### src/rtl/i2c_chunk_scheduler.sv
// i2c_chunk_scheduler
//   Drives the i2c_chunk engine behind the Marble QSFP readout. It issues a
//   one-cycle run_cmd pulse to start each I2C program pass and watches
//   run_stat with ack and run timeouts. It also lets a host debug master
//   borrow the 12-bit localbus between passes. While the host holds the
//   bus, freeze is asserted so the results seen by the readout stay
//   consistent.
//
// Ports
//   clk, rst_n          system clock, asynchronous active-low reset
//   enable              allow periodic passes
//   host_req/host_gnt   host localbus request / grant
//   host_addr/din/write host localbus master
//   rd_addr             readout-path address (results region)
//   lb_addr/din/write   localbus toward i2c_chunk
//   run_cmd, freeze     control toward i2c_chunk
//   run_stat            pass-in-progress status from i2c_chunk
//   busy                pass in progress (START/ACK/RUN)
//   err_flag, err_clr   sticky timeout flag and its clear
//   pass_count          completed passes, wrapping 16-bit counter
module i2c_chunk_scheduler #(
    parameter int unsigned POLL_TICKS    = 50000000,
    parameter int unsigned ACK_TICKS     = 16,
    parameter int unsigned TIMEOUT_TICKS = 20000000,
    parameter int unsigned STARTUP_TICKS = 4
) (
    input  logic        clk,
    input  logic        rst_n,
    input  logic        enable,
    input  logic        host_req,
    output logic        host_gnt,
    input  logic [11:0] host_addr,
    input  logic [7:0]  host_din,
    input  logic        host_write,
    input  logic [11:0] rd_addr,
    output logic [11:0] lb_addr,
    output logic [7:0]  lb_din,
    output logic        lb_write,
    output logic        run_cmd,
    output logic        freeze,
    input  logic        run_stat,
    output logic        busy,
    output logic        err_flag,
    input  logic        err_clr,
    output logic [15:0] pass_count
);

    localparam logic [31:0] POLL_LOAD    = 32'(POLL_TICKS - 1);
    localparam logic [31:0] ACK_LOAD     = 32'(ACK_TICKS - 1);
    localparam logic [31:0] RUN_LOAD     = 32'(TIMEOUT_TICKS - 1);
    localparam logic [31:0] STARTUP_LOAD = 32'(STARTUP_TICKS - 1);

    typedef enum logic [2:0] {
        ST_WAIT,
        ST_START,
        ST_ACK,
        ST_RUN,
        ST_HOST
    } state_t;

    state_t      state, state_nx;
    logic [31:0] cnt, cnt_nx;
    logic        err_set;
    logic        pass_inc;

    // One counter serves the poll, ack and run intervals. The poll count
    // only matters in WAIT/HOST and is reloaded whenever a pass ends. The
    // ack window is loaded on the way into START, so it also counts the
    // START cycle. That makes ACK_TICKS the limit measured from the run_cmd
    // pulse itself.
    always_comb begin
        state_nx = state;
        cnt_nx   = cnt;
        err_set  = 1'b0;
        pass_inc = 1'b0;
        unique case (state)
            ST_WAIT: begin
                if (host_req) begin
                    state_nx = ST_HOST;
                end else if (enable) begin
                    if (cnt == '0) begin
                        state_nx = ST_START;
                        cnt_nx   = ACK_LOAD;
                    end else begin
                        cnt_nx = cnt - 32'd1;
                    end
                end
            end
            ST_START: begin
                state_nx = ST_ACK;
                cnt_nx   = cnt - 32'd1;
            end
            ST_ACK: begin
                if (run_stat) begin
                    state_nx = ST_RUN;
                    cnt_nx   = RUN_LOAD;
                end else if (cnt == '0) begin
                    err_set  = 1'b1;
                    state_nx = ST_WAIT;
                    cnt_nx   = POLL_LOAD;
                end else begin
                    cnt_nx = cnt - 32'd1;
                end
            end
            ST_RUN: begin
                if (!run_stat) begin
                    pass_inc = 1'b1;
                    state_nx = ST_WAIT;
                    cnt_nx   = POLL_LOAD;
                end else if (cnt == '0) begin
                    err_set  = 1'b1;
                    state_nx = ST_WAIT;
                    cnt_nx   = POLL_LOAD;
                end else begin
                    cnt_nx = cnt - 32'd1;
                end
            end
            ST_HOST: begin
                if (!host_req) state_nx = ST_WAIT;
            end
            default: begin
                state_nx = ST_WAIT;
                cnt_nx   = POLL_LOAD;
            end
        endcase
    end

    // Outputs are registered from the next state. They therefore change on
    // the same edge as the state: grant and freeze drop on the HOST->WAIT
    // edge, and run_cmd is high only while the state is START.
    always_ff @(posedge clk or negedge rst_n) begin
        if (!rst_n) begin
            state      <= ST_WAIT;
            cnt        <= STARTUP_LOAD;
            run_cmd    <= 1'b0;
            host_gnt   <= 1'b0;
            freeze     <= 1'b0;
            busy       <= 1'b0;
            err_flag   <= 1'b0;
            pass_count <= '0;
        end else begin
            state    <= state_nx;
            cnt      <= cnt_nx;
            run_cmd  <= (state_nx == ST_START);
            host_gnt <= (state_nx == ST_HOST);
            freeze   <= (state_nx == ST_HOST);
            busy     <= (state_nx == ST_START) || (state_nx == ST_ACK) ||
                        (state_nx == ST_RUN);
            if (err_set) begin
                err_flag <= 1'b1;
            end else if (err_clr) begin
                err_flag <= 1'b0;
            end
            if (pass_inc) begin
                pass_count <= pass_count + 16'd1;
            end
        end
    end

    assign lb_addr  = host_gnt ? host_addr : rd_addr;
    assign lb_din   = host_din;
    assign lb_write = host_write & host_gnt;

endmodule

### config.mk
export PLATFORM = ihp-sg13g2
export DESIGN_NAME = i2c_chunk_scheduler
export DESIGN_NICKNAME = d
export VERILOG_FILES = /design/src/rtl/i2c_chunk_scheduler.sv
export SDC_FILE = /design/constraint.sdc
export NUM_CORES = 1
export LEC_CHECK = 0
export ABC_AREA = 1
export BUFFER_PORTS_ARGS = -buffer_cell sg13g2_buf_4
export CORE_ASPECT_RATIO = 0.8
export CORE_UTILIZATION = 58
export DETAILED_ROUTE_END_ITERATION = 6
export PLACE_DENSITY = 0.88
export SLEW_MARGIN = 20
export SYNTH_ARGS = -nofsm -noshare
export SYNTH_HDL_FRONTEND = slang
export SYNTH_SLANG_ARGS = --single-unit
export TNS_END_PERCENT = 10
### constraint.sdc
create_clock -name clk -period 4.2 [get_ports clk]
set_clock_uncertainty 0.05 [all_clocks]
set_input_delay 0.42 -clock clk [delete_from_list [all_inputs] [get_ports clk]]
set_output_delay 0.42 -clock clk [all_outputs]
set_load 0.01 [all_outputs]
# Word-level counts from Yosys, hierarchy flattened

Index checks and enable logic that the tools add are counted.

Flip-flop bits (word level): 55
Input port bits: 39
Output and inout bits: 42
Word-level logic and storage cells: 51

$add $sub $neg: 2
Equality and inequality tests: 10
Multiplexer cells: 24
Bitwise logic cells: 2
Reduce and logical (&&, ||, !) cells: 6

Operator list:

| kind                                                                  | count |
|---|---|
| 32-bit 2-to-1 mux                                                     | 6 |
| 32-bit one-hot mux with 5 select lines                                | 1 |
| 32-bit zero test                                                      | 1 |
| 32-bit by 1-bit subtractor with 32-bit output (second input constant) | 1 |
| 3-bit 2-to-1 mux                                                      | 7 |
| 16-bit by 1-bit adder with 16-bit output (second input constant)      | 1 |
| 3-bit one-hot mux with 5 select lines                                 | 1 |
| 3-bit by 2-bit == test with 1-bit output (second input constant)      | 4 |
| 12-bit 2-to-1 mux                                                     | 1 |
| 1-bit 2-to-1 mux                                                      | 7 |
| 3-bit by 1-bit == test with 1-bit output (second input constant)      | 2 |
| 3-bit == test (second input constant)                                 | 2 |
| 2-bit != test (second input constant)                                 | 2 |
| 3-bit zero test                                                       | 1 |
| 3-bit AND reduction                                                   | 1 |
| 1-bit logical OR                                                      | 2 |
| 1-bit one-hot mux with 2 select lines                                 | 1 |
| 2-bit nonzero test                                                    | 1 |
| 1-bit bitwise AND                                                     | 1 |
| 1-bit NOT                                                             | 1 |

# Logic depth before layout (Yosys ltp)

Gate-level depths: netlist of the first run.

Word-level depth: 8
Gate-level depth with buffers: 19
Depth with buffers taken out: 19

# Least setup slack after synthesis of the first run

No wires, ideal clock.

Path kind: reg2reg
From: register cnt[0]
To: register cnt[12]
Setup time: 0.136 ns
Arrival time: 2.256 ns
Data required time: 4.014 ns
Setup slack: 1.759 ns
Cell stages (with the launch flop): 16
Path buffers: 0
Period minus slack after synthesis: 2.441 ns
Path through: dfrbpq_1 -> nand2_2 -> nor3_2 -> nand4_1 -> nor3_2 -> nand4_1 -> nor3_2 -> nand3_1 -> nor3_2 -> nand3_1 -> nor3_2 -> nand3_1 -> nand2_1 -> nand2_2 -> nand2_1 -> a21oi_1

Word-level cells in the longest chain between the ends: 5
Elaborated cells on any way between the ends: 9
Classes of those cells: add/sub (1); mux (7); reduce/logical (1)

Ends and longest elaborated chain:

| element                                                                           | RTL line | RTL |
|---|---|---|
| start: declaration                                                                | 62       | `logic [31:0] cnt, cnt_nx;` |
| start signal: assignment                                                          | 143      | `cnt <= cnt_nx;` |
| 32-bit by 1-bit subtractor with 32-bit output or 32-bit zero test (tied branches) | -        |  |
| 32-bit 2-to-1 mux                                                                 | 81       | `if (cnt == '0) begin` |
| 32-bit 2-to-1 mux                                                                 | 80       | `end else if (enable) begin` |
| 32-bit 2-to-1 mux                                                                 | 78       | `if (host_req) begin` |
| 32-bit one-hot mux with 5 select lines *                                          | 76       | `unique case (state)` |

Every way passes the cells marked *; elsewhere a longest branch is shown, timed or not. The select of a mux whose other input is x is not followed.
A chain may end at the register's enable or synchronous reset.

# Worst setup path after layout of the first run

From: register cnt[0]
To: register cnt[23]

The elaborated chain is that of the path after synthesis.

==> metrics.csv, run 1 <==
stage;metric;value;unit
flow_run;Max-Cap Viols;0;
routing;iteration count of the initial detailed-routing pass;4;
min_path;hold crit path type;reg2reg;
place;IO Port Bufs;64;
global_route;GRT Residual Overflow;0;
setup_path;CP dominant cell by count;nor3_2;
clock_tree;CTS tree;done;
global_route;pin count of the biggest net entering global routing;9;
routing;Wirelength per Cell;23.5;um
global_route;GRT Util Overall;8.31;%
sta;Fin Setup TNS;0;ps
synth;Seq cells post-synth;54;
clock_tree;CTS root buf;buf_4;
setup_path;Max Fanout on Critical Path;8;
global_route;number of global-route vias before repair;2369;
setup_path;Critical Path, Cell by Cell;nand2_2, nor3_2, nand4_1, nor3_2, nand4_1, nor3_2, nand3_1, nor3_2, nand3_1, nor3_2, nand3_1, nand2_1, nand2_2, nand2_1, a21oi_1;
setup_path;Crit-path slowest cell;nand3_1;
layout;fin nets;453;
synth;Post-Syn Area;5230;sq um
routing;antenna-violating nets left;0;
sta;fin crit period;3040;ps
clock_tree;clk slew on worst S/H paths;50;ps
sta;crit share post-route;72.4;%
power_and_ir_drop;pwr/cell area;266;nW/um^2
floorplanning;Die Wd;141;um
floorplanning;Well Taps;0;
floorplanning;starting density of the core;59.6;%
clock_tree;H-tree depth;3;
setup_path;crit path DAT;3090;ps
clock_tree;clock latency on the worst-skew pair;240;ps
synth;syn avg cell area;15.4;sq um
outcome;run status;completed;
floorplanning;die area;16900;sq um
synth;Synth top area share;50.5;%
sta;max-fanout violation count;0;
layout;Layout area overhead;20.5;%
routing;Initial DRC Count;172;
sta;final slew viol count;0;
place;Routability Congestion;0.491;
synth;Gate Count Post-Synth;339;
setup_path;Setup crit end kind;register;
synth;Seq/Total Area, Yosys;50.5;%
clock_tree;Hold-fix buffers, CTS;0;
place;post-DP HPWL;7980;um
global_route;initial antenna violation count;0;
floorplanning;Core Area;8780;sq um
sta;Worst Max-Slew Pin Slew;565;ps
synth;Synth Net Count;378;
setup_path;CP max stage delay;290;ps
clock_tree;Clock Path Buffers;2;
sta;final hold vios;0;
setup_path;CP startpoint kind;register;
power_and_ir_drop;peak supply drop;2130;uV
setup_path;CP required;4250;ps
synth;Yosys cell types;21;
layout;layout cell share with drive strength beyond 1;20.3;%
clock_tree;Setup Buffers After CTS;0;
clock_tree;CTS Sinks;54;
layout;diodes inserted;0;
synth;ranking of synthesized cells by area;dfrbpq_1, nand2_1, nor2_1, o21ai_1, a21oi_1;
synth;Syn. warnings;1;
power_and_ir_drop;LEAKAGE;198;nW
sta;max_slew headroom;77.5;%
sta;fmax;329;MHz
routing;DRC viols;0;
floorplanning;# IOs;81;
routing;vias per cell;5.72;
setup_path;Setup CP Type;reg2reg;
routing;final wirelength;9720;um
floorplanning;Rows;22;
clock_tree;post-CTS resize count;0;
global_route;first-pass GRT wire length;15600;um
clock_tree;cts bufs inserted;9;
sta;unrepaired setup endpoints after global routing;false;
sta;final setup fails;0;
floorplanning;Die Span Y;120;um
layout;most frequent cells in the layout;buf_4, dfrbpq_1, nand2_1;
layout;most common cell after layout, fill and taps aside;buf_4;
synth;most area-hungry cell type in the Yosys netlist;dfrbpq_1;
routing;overall via count from detail_route;2369;
sta;final hold slack;239;ps
## critical path: cells and delay by family, from the launching register on
| family | cells | cell delay [ps] |
|---|---|---|
| compound gates | 1 | 70 |
| flops | 1 | 220 |
| simple gates | 14 | 2550 |
## synth_stat cells
library cell	count
a21o_1	3
a21oi_1	26
a21oi_2	1
a22oi_1	3
buf_1	14
dfrbpq_1	54
inv_1	38
mux2_1	12
nand2_1	50
nand2_2	5
nand2b_1	8
nand3_1	6
nand3b_1	4
nand4_1	3
nor2_1	44
nor2b_1	7
nor3_1	3
nor3_2	5
o21ai_1	27
xnor2_1	16
xor2_1	10
## stage by stage
stage	area [sq um]	instances	util [%]	setup slack (ps)	total power (W)
floorplan	5230	339	-	1760	0.00130
global placement	6160	403	70.2	1470	0.00148
detailed placement	6160	403	70.2	1220	0.00150
CTS	6310	414	71.8	1200	0.00168
global route	6310	414	71.8	835	0.00178
finish	6310	414	71.8	1160	0.00168
## path summary, 6_finish.rpt
check                      depth (start not counted)      startpoint              to  slack (ps)
setup / recovery                                  15          cnt[0]         cnt[23]        1160
hold / removal                                     1  pass_count[15]  pass_count[15]         240
setup reg to reg                                  15          cnt[0]         cnt[23]        1160
hold reg to reg                                    1  pass_count[15]  pass_count[15]         240
max in group asynchronous                          4           rst_n         cnt[21]        3020
min in group asynchronous                          1           rst_n  pass_count[13]         330
## routing by layer
metal | wire length [um] | vias to the layer above | GRT usage, % | part of all wire (%)
Metal1 | - | 1274 | - | -
Metal2 | 5640 | 1048 | 23.2 | 58
Metal3 | 3830 | 47 | 11.6 | 39
Metal4 | 246 | 0 | 0 | 2.5
Metal5 | 0 | - | 0 | 0
## kinds of logic after synthesis
logic type,after synthesis,synth area share [%]
simple gates,135,21.4
compound gates,60,10.8
flops,54,50.5
buf+inv,52,5.89
xor+xnor,26,7.21
mux,12,4.16
## report_power, final
part / switching (W) / internal [W] / total, W
Clock: 0.000106 / 0.0000804 / 0.000186
Sequential: 0.0000793 / 0.000885 / 0.000964
Combinational: 0.000301 / 0.000227 / 0.000528
Total: 0.000486 / 0.00119 / 0.00168
## final cells by class
| class | instances | area (sq um) |
|---|---|---|
| fill | 404 | 2480 |
| multi-input combinational | 233 | 2280 |
| inverter | 38 | 207 |
| timing repair buffer | 78 | 1030 |
| sequential | 54 | 2650 |
| clock inverter | 2 | 10.9 |
| clock buffer | 9 | 131 |
## flip-flops by register name, summed over array words and instances (netlist names)
signal      flops
pass_count     16
run_cmd         1
err_flag        1
state           2
busy            1
freeze          1
cnt            32
(Power assumes the default switching activity.)
==> inputs of run 2 (changes only) <==
--- a/config.mk
+++ b/config.mk
@@ -8,9 +8,9 @@
 export ABC_AREA = 1
 export BUFFER_PORTS_ARGS = -buffer_cell sg13g2_buf_4
 export CORE_ASPECT_RATIO = 0.8
-export CORE_UTILIZATION = 58
+export CORE_UTILIZATION = 49
 export DETAILED_ROUTE_END_ITERATION = 6
-export PLACE_DENSITY = 0.88
+export PLACE_DENSITY = 0.79
 export SLEW_MARGIN = 20
 export SYNTH_ARGS = -nofsm -noshare
 export SYNTH_HDL_FRONTEND = slang
==> constraint.sdc (replaced) <==
create_clock -name clk -period 2.5 [get_ports clk]
set_clock_uncertainty 0.05 [all_clocks]
set_input_delay 0.25 -clock clk [delete_from_list [all_inputs] [get_ports clk]]
set_output_delay 0.25 -clock clk [all_outputs]
set_load 0.01 [all_outputs]
==> run 2 against run 1 <==
- total power increased by 77%
- non-clock buffer count increased by 25
- fmax increased by 25%
- hold slack got worse by 120 ps
- utilization decreased by 8.4 points
- register-to-register slack got worse by 1100 ps
- highest routed layer unchanged
==> metrics.csv, run 2 (synthesis gave the netlist of run 1 again) <==
stage;metric;value;unit;change
layout;most common cell after layout, fill and taps aside;buf_4;;unchanged
sta;Fin Setup TNS;0;ps;unchanged
clock_tree;clk slew on worst S/H paths;50;ps;about the same
routing;vias per cell;5.72;;about the same
power_and_ir_drop;Comb pwr share;34.9;%;was 31.5%
layout;Layout area overhead;26.6;%;was 20.5%
power_and_ir_drop;Int Pwr;0.00209;W;was 0.00119 W
sta;final worst slack;66.8;ps;was 1160 ps
sta;fmax;411;MHz;was 329 MHz
sta;max-fanout violation count;0;;unchanged
floorplanning;die area;19200;sq um;was 16,900 sq um
layout;Post-Layout Cell Count;439;;was 414
setup_path;Crit-path slowest cell;dfrbpq_2;;was nand3_1
setup_path;CP required;2550;ps;was 4250 ps
floorplanning;Well Taps;0;;unchanged
place;post-DP HPWL;8060;um;was 7980 um
layout;fin util;63.4;%;was 71.8%
global_route;GRT Util Overall;7.44;%;was 8.31%
floorplanning;starting density of the core;50.1;%;was 59.6%
place;dpl ws;-2.43;ps;was 1220 ps
layout;layout cell share with drive strength beyond 1;25.7;%;was 20.3%
setup_path;CP dominant cell by count;nor3_2;;unchanged
clock_tree;clock latency on the worst-skew pair;240;ps;about the same
sta;final hold vios;0;;unchanged
sta;crit share post-route;97.3;%;was 72.4%
floorplanning;Die Span Y;127;um;was 120 um
floorplanning;Rows;24;;was 22
routing;overall via count from detail_route;2511;;was 2,369
place;Routability Congestion;0.506;;was 0.491
layout;Top reg by flops;cnt;;unchanged
sta;unrepaired setup endpoints after global routing;true;;was false
setup_path;cell family with most CP delay;simple AND/OR/NAND/NOR gates;;unchanged
setup_path;CP max stage delay;210;ps;was 290 ps
global_route;pin count of the biggest net entering global routing;9;;unchanged
layout;fill count;561;;was 404
global_route;initial antenna violation count;0;;unchanged
layout;diodes inserted;0;;unchanged
clock_tree;Clock Path Buffers;2;;unchanged
routing;Initial DRC Count;132;;was 172
outcome;run status;completed;;unchanged
power_and_ir_drop;pwr/cell area;449;nW/um^2;was 266 nW/um^2
layout;FF/Latch Area;2650;sq um;about the same
routing;final wirelength;10400;um;was 9720 um
floorplanning;Core Area;10500;sq um;was 8780 sq um
layout;fin nets;478;;was 453
flow_run;Max-Cap Viols;0;;unchanged
clock_tree;CTS Sinks;54;;unchanged
layout;area of the multi-input gates;2380;sq um;was 2280 sq um
clock_tree;cts bufs inserted;9;;unchanged
min_path;hold crit path type;in2reg;;was reg2reg
routing;iteration count of the initial detailed-routing pass;4;;unchanged
power_and_ir_drop;Flop pwr share;54.3;%;was 57.5%
sta;Worst Max-Slew Pin Slew;628;ps;was 565 ps
sta;fin crit period;2430;ps;was 3040 ps
clock_tree;CTS root buf;buf_4;;unchanged
global_route;first-pass GRT wire length;16000;um;was 15,600 um
place;IO Port Bufs;64;;unchanged
sta;final slew viol count;0;;unchanged
setup_path;Buffers & Inverters on Critical Path;1;;was 0
sta;max_slew headroom;74.9;%;was 77.5%
clock_tree;H-tree depth;3;;unchanged
setup_path;Setup crit end kind;register;;unchanged
power_and_ir_drop;switching power total;0.000885;W;was 0.000486 W
clock_tree;CTS tree;done;;unchanged
power_and_ir_drop;LEAKAGE;277;nW;was 198 nW
power_and_ir_drop;peak supply drop;5990;uV;was 2130 uV
sta;final setup fails;0;;unchanged
place;placed insts;414;;was 403
layout;biggest regs;cnt x32, pass_count x16, state x2;;unchanged
power_and_ir_drop;Pwr Total;0.00298;W;was 0.00168 W
setup_path;Setup CP Type;reg2reg;;unchanged
power_and_ir_drop;clock share of power;10.7;%;was 11.1%
routing;antenna-violating nets left;0;;unchanged
floorplanning;Die Wd;151;um;was 141 um
setup_path;CP startpoint kind;register;;unchanged
floorplanning;# IOs;81;;unchanged
setup_path;Max Fanout on Critical Path;8;;unchanged
global_route;number of global-route vias before repair;2557;;was 2,369
power_and_ir_drop;Net Sw Frac;29.7;%;was 28.9%
routing;Wirelength per Cell;23.6;um;was 23.5 um
setup_path;crit path DAT;2490;ps;was 3090 ps
routing;DRC viols;0;;unchanged
global_route;GRT Residual Overflow;0;;unchanged
setup_path;Critical Path, Cell by Cell;nand2_2, nor3_2, nand4_1, nor3_2, nand4_1, nor3_2, nand3_1, nor3_2, nand3_1, nor3_2, nand3_1, nand2_2, nand2_2, buf_8, nand2_1, a21oi_2;;was nand2_2, nor3_2, nand4_1, nor3_2, nand4_1, nor3_2, nand3_1, nor3_2, nand3_1, nor3_2, nand3_1, nand2_1, nand2_2, nand2_1, a21oi_1
layout;max FFs per register;32;;unchanged
layout;most frequent cells in the layout;buf_4, dfrbpq_1, nor2_1;;was buf_4, dfrbpq_1, nand2_1
clock_tree;Hold-fix buffers, CTS;0;;unchanged
-- run 2: repair_timing --
item,CTS,global route
gates resized for setup,1,27
endpoints found under the setup margin,1,29
pin swaps,0,15
setup buffers,0,14
-- run 2: worst paths after layout --
kind,startpoint,to,slack (ps),depth (start not counted)
worst max-delay path,cnt[0],cnt[17],70,16
worst min-delay path,host_req,freeze,120,3
worst max register to register,cnt[0],cnt[17],70,16
worst min register to register,pass_count[15],pass_count[15],240,1
max in group asynchronous,rst_n,cnt[2],1520,4
min in group asynchronous,rst_n,pass_count[9],150,1
-- run 2: through the flow --
step	area [sq um]	hold WS, ps
finish	6620	120
global route	6620	97.7
CTS	6390	110
detailed placement	6240	227
global placement	6240	227
floorplan	5230	225
-- run 2: power groups by stage --
stage	sequential [W]	clock [W]	combinational (W)
2_1_floorplan	0.00161	0	0.000571
3_3_place_gp	0.00162	0	0.000870
3_5_place_dp	0.00163	0	0.000900
4_1_cts	0.00161	0.000326	0.000906
5_1_grt	0.00163	0.000363	0.00116
6_report	0.00162	0.000319	0.00104
-- run 2: area by class of cell --
class	instances	share of cell area, %
flip-flops and latches	54	40.0
multi-input cells	233	35.9
repair buffers	103	18.8
inverters	38	3.15
clock buffers	9	1.97
clock inverters	2	0.164
-- run 2: tightest hold or removal path, delay by kind of cell --
kind	cells	cell delay [ps]
buffers and inverters	2	100
AND/OR/NAND/NOR	1	40
-- run 2: metal layers --
layer   vias to the layer above  global-route usage [%]  wire (um)  part of all wire (%)
Metal5                        -                       0          0                     0
Metal1                     1328                       -          -                     -
Metal4                        0                       0        222                   2.1
Metal3                       56                    11.3       4160                    40
Metal2                     1127                    19.4       6000                    58
